<file path="src/rtl/toy_bus_ack_order_sched.sv">
// Purpose: ordering scheduler for a 1-in/2-out decode node; records each accepted request's target and grants acks in request order.
// Latency: request path is combinational (zero cycles); ack grant follows the registered FIFO head, and an ack can be accepted no earlier than 1 cycle after its request fires.
// Backpressure: requests stall while DEPTH requests are outstanding; a non-head target's ack is held off (rdy=0) until that target reaches the head.
//
// Ports:
//   clk, rst                      clock, synchronous active-high reset
//   up_req_vld/up_req_rdy         upstream request handshake
//   req_tgt                       decoded target of the current request (0=out0, 1=out1)
//   dec_req_vld/dec_req_rdy       gated request handshake toward the decoder
//   out0_ack_vld/out0_ack_rdy     ack handshake with target 0
//   out1_ack_vld/out1_ack_rdy     ack handshake with target 1
//   up_ack_vld/up_ack_rdy         ordered ack handshake toward upstream
//   ack_sel                       payload mux select for the upstream ack (head target)
//   outstanding                   requests in flight (order-FIFO occupancy)
//   err_unexp_ack                 sticky flag: ack seen from a target with nothing outstanding
module toy_bus_ack_order_sched #(
  parameter int DEPTH = 8,
  localparam int CNT_W = $clog2(DEPTH + 1)
) (
  input  logic             clk,
  input  logic             rst,
  input  logic             up_req_vld,
  output logic             up_req_rdy,
  input  logic             req_tgt,
  output logic             dec_req_vld,
  input  logic             dec_req_rdy,
  input  logic             out0_ack_vld,
  output logic             out0_ack_rdy,
  input  logic             out1_ack_vld,
  output logic             out1_ack_rdy,
  output logic             up_ack_vld,
  input  logic             up_ack_rdy,
  output logic             ack_sel,
  output logic [CNT_W-1:0] outstanding,
  output logic             err_unexp_ack
);

  localparam int PTR_W = $clog2(DEPTH);

  // One bit per entry is enough: it holds the target of that request.
  logic [DEPTH-1:0] fifo_q, fifo_d;
  logic [PTR_W-1:0] wr_q, wr_d;
  logic [PTR_W-1:0] rd_q, rd_d;
  logic [CNT_W-1:0] outst_q, outst_d;
  logic [CNT_W-1:0] cnt0_q, cnt0_d;
  logic [CNT_W-1:0] cnt1_q, cnt1_d;
  logic             err_q, err_d;

  logic full, empty, head, push, pop;

  // Full/empty come from registered occupancy only, so a pop never frees a
  // slot for a same-cycle push and a same-cycle push never reaches the head.
  assign full  = (outst_q == CNT_W'(DEPTH));
  assign empty = (outst_q == '0);
  assign head  = fifo_q[rd_q];

  assign dec_req_vld = up_req_vld & ~full;
  assign up_req_rdy  = dec_req_rdy & ~full;
  assign push        = up_req_vld & dec_req_rdy & ~full;

  assign ack_sel      = ~empty & head;
  assign up_ack_vld   = ~empty & (head ? out1_ack_vld : out0_ack_vld);
  assign out0_ack_rdy = ~empty & ~head & up_ack_rdy;
  assign out1_ack_rdy = ~empty & head & up_ack_rdy;
  assign pop          = up_ack_vld & up_ack_rdy;

  assign outstanding   = outst_q;
  assign err_unexp_ack = err_q;

  always_comb begin
    fifo_d = fifo_q;
    if (push) begin
      fifo_d[wr_q] = req_tgt;
    end
    // DEPTH is a power of two, so pointer wrap is the natural overflow.
    wr_d    = wr_q + PTR_W'(push);
    rd_d    = rd_q + PTR_W'(pop);
    outst_d = outst_q + CNT_W'(push) - CNT_W'(pop);
    cnt0_d  = cnt0_q + CNT_W'(push & ~req_tgt) - CNT_W'(pop & ~head);
    cnt1_d  = cnt1_q + CNT_W'(push & req_tgt) - CNT_W'(pop & head);
    // Judged against registered per-target counts: an ack valid in the same
    // cycle as that target's first request is reported as unexpected.
    err_d   = err_q
            | (out0_ack_vld & (cnt0_q == '0))
            | (out1_ack_vld & (cnt1_q == '0));
  end

  always_ff @(posedge clk) begin
    if (rst) begin
      fifo_q  <= '0;
      wr_q    <= '0;
      rd_q    <= '0;
      outst_q <= '0;
      cnt0_q  <= '0;
      cnt1_q  <= '0;
      err_q   <= 1'b0;
    end else begin
      fifo_q  <= fifo_d;
      wr_q    <= wr_d;
      rd_q    <= rd_d;
      outst_q <= outst_d;
      cnt0_q  <= cnt0_d;
      cnt1_q  <= cnt1_d;
      err_q   <= err_d;
    end
  end

  a_cnt_sum: assert property (@(posedge clk) disable iff (rst)
    (cnt0_q + cnt1_q) == outst_q);
  a_no_push_full: assert property (@(posedge clk) disable iff (rst)
    !(push && full));
  a_no_pop_empty: assert property (@(posedge clk) disable iff (rst)
    !(pop && empty));

endmodule
</file>
<file path="config.mk">
export PLATFORM = asap7
export DESIGN_NAME = toy_bus_ack_order_sched
export DESIGN_NICKNAME = d
export VERILOG_FILES = /design/src/rtl/toy_bus_ack_order_sched.sv
export SDC_FILE = /design/constraint.sdc
export NUM_CORES = 1
export LEC_CHECK = 0
export BUFFER_PORTS_ARGS = -buffer_cell BUFx2_ASAP7_75t_R
export CORE_AREA = 1 1 7.2 7.4
export CORNER = TC
export CTS_CLUSTER_DIAMETER = 20
export DETAILED_ROUTE_END_ITERATION = 6
export DIE_AREA = 0 0 8.2 8.4
export PLACE_DENSITY = 0.94
export SKIP_CTS_REPAIR_TIMING = 1
export SYNTH_ARGS = -nofsm -noshare
export SYNTH_HDL_FRONTEND = slang
export SYNTH_SLANG_ARGS = --single-unit
</file>
<file path="constraint.sdc">
# times in ps, capacitances in fF
create_clock -name clk -period 560 [get_ports clk]
set_input_delay 112 -clock clk [delete_from_list [all_inputs] [get_ports clk]]
set_output_delay 112 -clock clk [all_outputs]
set_load 2 [all_outputs]
</file>
Word level (Yosys, flattened, before mapping):

Index checks and enable logic that the tools add are counted.

* bitwise logic cells: 23
* muxes and demuxes: 6
* reduce and logical (&&, ||, !) cells: 4
* equal/unequal tests: 1
* order comparisons: 3
* add/subtract/negate cells: 8

Operators with widths (count)
* $and A1 B1 Y1: 14
* $logic_not A4 Y1: 3
* $add A4 B1 Y4: 2
* $and A1 B4 Y4: 2
* $bwmux W8: 1
* $lt A3 B4 Y1 const B: 2
* $not A1 Y4: 2
* $sub A4 B1 Y4: 2
* $add A3 B1 Y3: 2
* $add A4 B4 Y4: 1
* $eq A4 B4 Y1 const B: 1
* $sub A4 B4 Y4: 1
* $bmux W1 S3: 1
* $demux W1 S3: 1
* $ge A3 B1 Y1 const B: 1
* $mux W1: 3
* $not A1 Y1: 3
* $or A1 B1 Y1: 2
* $logic_and A1 B1 Y1: 1

* flip-flop bits (word level): 27
* bits of input ports: 8
* word-level logic and storage cells: 52

Depth between registers and ports, before layout:

Gate-level depths: netlist (run 1).

* depth after elaboration: 7
* gate-level depth with buffers: 11

Least setup slack after synthesis (run 1):

No wires, ideal clock.

* path kind: input to register
* start: in up_req_vld
* end: reg cnt1_q[2]
* arrival time: 368.3 ps
* library setup time: 17.2 ps
* data required time: 542.8 ps
* setup slack: 174.6 ps
* cell stages on the path: 9
* cell sequence: OA211x2 > BUFx2 > NAND2x1 > XNOR2x2 > OR2x2 > FAx1 > XNOR2x2 > XNOR2x2 > AND2x2

* word-level cells in the longest chain between the ends: 5

RTL lines
* from (decl): line 22 `input logic up_req_vld,`
* $and A1 B1 Y1 (2 in series): line 59 `assign push = up_req_vld & dec_req_rdy & ~full;`
* $and A1 B1 Y1: line 80 `cnt1_d = cnt1_q + CNT_W'(push & req_tgt) - CNT_W'(pop & head);`
* $add A4 B1 Y4: line 80
* $sub A4 B1 Y4: line 80
* to (signal assigned): line 103 `cnt1_q <= cnt1_d;`
* to (decl): line 46 `logic [CNT_W-1:0] cnt1_q, cnt1_d;`

No other way between the ends.
A chain may end at the register's enable or synchronous reset.

Final worst setup path (run 1):

* start: reg rd_q[0]
* end: out up_ack_vld

* word-level cells in the longest chain between the ends: 4

RTL lines
* from (decl): line 43 `logic [PTR_W-1:0] rd_q, rd_d;`
* from (signal assigned): line 100 `rd_q <= rd_d;`
* $bmux W1 S3: line 55 `assign head = fifo_q[rd_q];`
* $mux W1 (implied by the code): line 55
* $mux W1: line 62 `assign up_ack_vld = ~empty & (head ? out1_ack_vld : out0_ack_vld);`
* $and A1 B1 Y1: line 62
* to (decl): line 31 `output logic up_ack_vld,`

No other way between the ends. The select of a mux whose other input is x is not followed.

==> impl_metrics.toml, run 1 <==
[floorplanning]
start_util = 0.6102
die-height_um = 8.400
design.die.area_um2 = 68.88
num_io_pins = 19
rows = 23
core_area_um2 = 38.23
fp.dieW_um = 8.200

[sta]
max_clock_freq_mhz = 2389
timing_worst_slew_pin_value_ps = 152.6
finalSetupViolations = 0
finalHoldViolations = 0
finalCritPeriodShare = 0.7475
rsz0062_at_grt = "no"
final_setup_tns_ps = 0
skew_ps = 6.803
finalMaxSlewViolations = 0
final.hold.worst_slack_ps = 67.86
layout_min_cycle_time_ps = 418.6
max_transition_margin = 0.5231

[synth]
synth_flop_cell = "DFFHQNx1"
synth.avg_cell_area_um2 = 0.1296
syn-num-nets = 191
yosys.cell_count.top_type = "DFFHQNx1"
post_synth_top_area_share = 0.3375
ys_async_sr_fraction = 0
yosysSeqAreaShare = 0.3375
synth_largest_area_cell = "DFFHQNx1"
largest_cells_by_area_after_synthesis = "DFFHQNx1, AND2x2, NAND2x1"
synth-seq-cells = 27
synthTopCellsByCount = "DFFHQNx1, AND2x2, NAND2x1"
synth.distinct_cells = 31
postSynthCellCount = 180
netlist_area_um2 = 23.33
synthesis.yosys.warnings = 1

[global_routing]
grt_first_pass_wirelength_um = 603
pin_count_of_the_biggest_net_entering_global_routing = 25
overflow = 0
global_route.usage.total = 0.06769
first_global_vias = 1446

[place]
placed_cells_incl_taps = 237
place_hpwl_um = 282.9
place_congestion = 0.5221
port_buffers = 18

[outcome]
outcome = "finished clean"

[finish]
drive_above_1_share = 0.4256
final_nets = 207
syn2layout_area_growth_pct = 10.00
utilization = 0.6712
regArea_um2 = 7.873
final.fill_count = 223
antenna_cells_inserted = 0
total_area_of_multi_input_combinational_cells_um2 = 14.11
layoutNonFillerInstCount = 241

[critical_path]
timing.setup.critical_path_class = "register to output port"
endpoint_kind = "output port"
cp.arrival_ps = 307
worstSetupStartpointType = "register"
path_max_fanout = 7
critical_path_required_ps = 448

[detailed_routing]
drtPass1Iterations = 4
postRouteWirelength_um = 355
vias = 1513
drt_iter0_markers = 28
route.detailed.vias_per_inst = 6.278
routed_wire_length_per_instance_um = 1.473
route.antenna.remaining_nets = 0
drc = 0

[clock_network]
clk_pin_slew_ps = 52
cts_buffers = 3
ctsLongestPathBuffers = 2
worst_skew_pair.late_latency_ps = 54
cts_tree = "built"
total_number_of_clock_tree_sinks = 27
cts-htree-levels = 1
root_buffer = "BUFx2"

[hold_path]
timing.hold.worst.class = "input port to register"

[job]
drv_cap = 0

[power_and_ir_drop]
irDropWorstVdd_mv = 2.921
leakagePower_nw = 23.16
power.density_cell_area_nw_per_um2 = 7631
==> layout by cell type (no fill, tap or decap) <==
cell / n
DFFHQNx1: 27
XNOR2x2: 7
AND3x2: 2
OR3x1: 12
AND5x1: 1
BUFx2: 21
NAND3x2: 1
AO32x2: 1
AOI21x1: 6
AND2x2: 18
NOR2x1: 5
INVx1: 13
INVx2: 2
OR2x2: 9
XOR2x2: 4
OAI21x1: 6
AO21x1: 5
OAI22x1: 1
AND4x1: 4
AO211x2: 1
NAND2x1: 17
FAx1: 3
AND2x4: 1
OA21x2: 7
NAND3x1: 1
NOR2x2: 1
OA211x2: 7
INVx6: 1
AND3x1: 9
OR5x1: 1
AO221x1: 1
==> final timing paths <==
path | start | end | slack (ps) | cells past startpoint
max | rd_q[0]$_SDFF_PP0_ | up_ack_vld | 141 | 7
min | rst | wr_q[0]$_SDFF_PP0_ | 68 | 2
max reg2reg | rd_q[0]$_SDFF_PP0_ | cnt0_q[2]$_SDFF_PP0_ | 147 | 10
min reg2reg | fifo_q[5]$_SDFFE_PP0P_ | fifo_q[5]$_SDFFE_PP0P_ | 68 | 2
==> state kept, by name (all words and copies together) (netlist names) <==
| signal | count |
|---|---|
| rd_q | 3 |
| cnt1_q | 4 |
| cnt0_q | 4 |
| fifo_q | 8 |
| wr_q | 3 |
| err_unexp_ack | 1 |
| outstanding | 4 |
==> critical path, stage by stage, from the launching register on <==
cell,delay (ps)
DFFHQNx1,83
INVx1,29
AO21x1,28
OAI22x1,25
NOR2x1,22
AND3x1,21
AO21x1,22
BUFx2,22
==> cell families (layout without fill, tap and decap cells) <==
family | Yosys count | count (layout) | share of synthesized area
and+or+nand+nor | 82 | 82 | 0.3306
AOI/OAI and AO/OA | 35 | 35 | 0.1725
DFF | 27 | 27 | 0.3375
buffers and inverters | 22 | 37 | 0.05750
xor gates and xnor gates | 11 | 11 | 0.07563
adders and majority gates | 3 | 3 | 0.02625
==> stage by stage <==
stage | instance area (um2) | total power [mW] | worst slack (ps)
finish | 25.66 | 0.1958 | 141.4
global route | 25.66 | 0.2020 | 129.1
CTS | 25.66 | 0.1963 | 140.3
detailed placement | 25.33 | 0.1727 | 140.9
global placement | 25.33 | 0.1714 | 144.7
floorplan | 23.33 | 0.1609 | 174.6
==> report_power, final <==
group	switching [mW]	internal [mW]
Clock	0.0191	0.00694
Sequential	0.00964	0.0709
Combinational	0.0398	0.0495
Total	0.0685	0.127
==> per-layer routing <==
metal  wire length, um  share of wire  global-route usage
M3                 173           0.49              0.1404
M7                   0              0                   0
M6                   0              0                   0
M4                  32          0.090             0.02581
M2                 142           0.40              0.1481
M5                   7          0.020             0.01421
==> cell type report <==
| type | instances | share of cell area |
|---|---|---|
| multi-input cells | 131 | 0.5500 |
| flip-flops and latches | 27 | 0.3068 |
| well taps | 46 | 0.05227 |
| repair buffers | 18 | 0.05114 |
| inverters | 15 | 0.02670 |
| clock buffers | 3 | 0.008523 |
| clock inverters | 1 | 0.004545 |
(Power assumes the default switching activity.)
==> run 2, diff against run 1 <==
--- a/config.mk
+++ b/config.mk
@@ -6,12 +6,12 @@
 export NUM_CORES = 1
 export LEC_CHECK = 0
 export BUFFER_PORTS_ARGS = -buffer_cell BUFx2_ASAP7_75t_R
-export CORE_AREA = 1 1 7.2 7.4
+export CORE_AREA = 1 1 7.8 8
 export CORNER = TC
 export CTS_CLUSTER_DIAMETER = 20
 export DETAILED_ROUTE_END_ITERATION = 6
-export DIE_AREA = 0 0 8.2 8.4
-export PLACE_DENSITY = 0.94
+export DIE_AREA = 0 0 8.8 9
+export PLACE_DENSITY = 0.84
 export SKIP_CTS_REPAIR_TIMING = 1
 export SYNTH_ARGS = -nofsm -noshare
 export SYNTH_HDL_FRONTEND = slang
==> constraint.sdc (replaced) <==
# times in ps, capacitances in fF
create_clock -name clk -period 360 [get_ports clk]
set_input_delay 72 -clock clk [delete_from_list [all_inputs] [get_ports clk]]
set_output_delay 72 -clock clk [all_outputs]
set_load 2 [all_outputs]
==> impl_metrics.toml, run 2 (synthesis results as in run 1) <==
[sta]
final_setup_tns_ps = -139.1
final.setup.worst_slack_ps = -29.08
layout_min_cycle_time_ps = 389.1
timing_worst_slew_pin_value_ps = 161.9
finalHoldViolations = 0
finalCritPeriodShare = 1.081
rsz0062_at_grt = "yes"
finalMaxSlewViolations = 0
skew_ps = 5.053
finalSetupViolations = 7
max_clock_freq_mhz = 2570
max_transition_margin = 0.4941

[power_and_ir_drop]
power_switching_uw = 112.4
pwr-share-seq = 0.357
combinationalPowerShare = 0.506
leakagePower_nw = 29.79
irDropWorstVdd_mv = 2.659
power_switching_share = 0.3241
share_clk_of_total_power = 0.137
cell_internal_pwr_uw = 234.4
power.density_cell_area_nw_per_um2 = 11930

[finish]
utilization = 0.6381
largest-register = "fifo_q"
max_ffs_per_register = 8
drive_above_1_share = 0.5244
antenna_cells_inserted = 0
layout.cells.most_common_list = "BUFx3, DFFHQNx1, NAND2x1, AND2x2, BUFx2"
syn2layout_area_growth_pct = 24.62
final.fill_count = 220
layout_commonest_cell = "BUFx3"
final_nets = 237

[hold_path]
hp-start = "rst"
min_path_cells = 2
whs_endpoint = "cnt1_q[3]$_SDFF_PP0_"
timing.hold.worst.class = "input port to register"

[clock_network]
root_buffer = "BUFx2"
cts_buffers = 3
ctsLongestPathBuffers = 2
clk_pin_slew_ps = 47
worst_skew_pair.late_latency_ps = 52
cts_tree = "built"
total_number_of_clock_tree_sinks = 27
cts-htree-levels = 1

[global_routing]
grt_m3_use = 0.1342
overflow = 0
pin_count_of_the_biggest_net_entering_global_routing = 25
grt_first_pass_wirelength_um = 662
first_global_vias = 1585
global_route.peak_usage_layer = "M2"
grt_use_m4 = 0.01458
grt_util_m2 = 0.1427
global_route.usage.total = 0.06435

[detailed_routing]
route.detailed.vias_per_inst = 6.175
route.antenna.remaining_nets = 0
wl_m3_um = 204
postRouteWirelength_um = 400
drt_iter0_markers = 17
routedLengthm2_um = 155
drtPass1Iterations = 2
detailroute.wirelength.m4_um = 28
routed_wire_length_per_instance_um = 1.455
vias = 1698
drc = 0

[critical_path]
path_cells = "INVx2 > NAND2x1 > AO32x2 > BUFx6f > OAI21x1 > XNOR2x2 > OR2x2 > FAx1 > XNOR2x2 > XNOR2x2 > AND2x2"
path_max_fanout = 7
worst_path_largest_cell_delay_ps = 84
worstSetupStartpointType = "register"
path_common_cell = "XNOR2x2"
critical_path_required_ps = 401
timing.setup.critical_path_class = "register to register"
reg2reg_setup_slack_ps = -29
endpoint_kind = "register"
rr_endpoint = "cnt1_q[2]$_SDFF_PP0_"
cp.arrival_ps = 430
critical_path.slowest_cell = "DFFHQNx2"
critical_path.reg2reg.startpoint = "rd_q[0]$_SDFF_PP0_"
reg2regPathDepth = 11

[place]
port_buffers = 18
place_hpwl_um = 313.4
place_congestion = 0.5325
preCtsSetupSlack_ps = -27.39

[floorplanning]
core_area_um2 = 45.56
design.die.area_um2 = 79.20
start_util = 0.5120
rows = 25
die-height_um = 9
fp.dieW_um = 8.800
num_io_pins = 19

[outcome]
outcome = "finished, violations left"
violations = "negative setup slack"

[job]
drv_cap = 0
## run 2: changes by cell type in the layout (fill, tap and decap cells not counted), sizes merged
cell	previous run	this run
BUF	21	52
INV	16	15
## run 2: cell type report
cell class,instances,area [um2],area share
well taps,50,1.458,0.05015
inverters,15,0.7144,0.02457
repair buffers,48,4.345,0.1494
flip-flops and latches,27,7.888,0.2713
clock buffers,4,0.4228,0.01454
multi-input cells,131,14.24,0.4900
## run 2: worst max-delay path: cells and delay by family (launching register included)
family | cells | cell delay [ps]
xor+xnor | 3 | 112
flops | 1 | 84
compound gates | 2 | 63
simple gates | 3 | 54
buf+inv | 2 | 40
fa+ha+maj | 1 | 24
## run 2: power by group through the flow
| stage | logic (mW) | clock network (mW) | registers [mW] |
|---|---|---|---|
| after floorplan | 0.123 | 0 | 0.128 |
| after global placement | 0.163 | 0 | 0.128 |
| after detailed placement | 0.164 | 0 | 0.128 |
| after CTS | 0.165 | 0.0473 | 0.124 |
| after global routing | 0.183 | 0.0496 | 0.125 |
| final | 0.175 | 0.0474 | 0.124 |
## run 2: how the worst max path moves through the flow
stage                  startpoint                   end  slack [ps]  cells after the start
3_3_place_gp   rd_q[0]$_SDFF_PP0_  cnt1_q[2]$_SDFF_PP0_         -20                     11
3_5_place_dp   rd_q[0]$_SDFF_PP0_  cnt1_q[2]$_SDFF_PP0_         -27                     11
4_1_cts        rd_q[0]$_SDFF_PP0_            up_ack_vld         -40                      9
6_report       rd_q[0]$_SDFF_PP0_  cnt1_q[2]$_SDFF_PP0_         -29                     11
5_1_grt        rd_q[0]$_SDFF_PP0_            up_ack_vld         -40                      9
2_1_floorplan  rd_q[2]$_SDFF_PP0_  cnt0_q[2]$_SDFF_PP0_         -16                     11
## run 2: through the flow
stage	hold WS (ps)	instance area [um2]	power, mW	std cells
after floorplan	64.46	23.36	0.2507	180
after global placement	69.34	28.04	0.2907	269
after detailed placement	70.28	28.04	0.2930	269
after CTS	32.60	28.46	0.3365	273
after global routing	31.92	29.07	0.3572	275
final	32.28	29.07	0.3469	275
## run 2: per-layer routing
layer  share of wire  up-vias
M1                 -      687
M2              0.39      917
M3              0.51       81
M4             0.070       13
M5             0.028        0
M6                 0        0
M7                 0        -
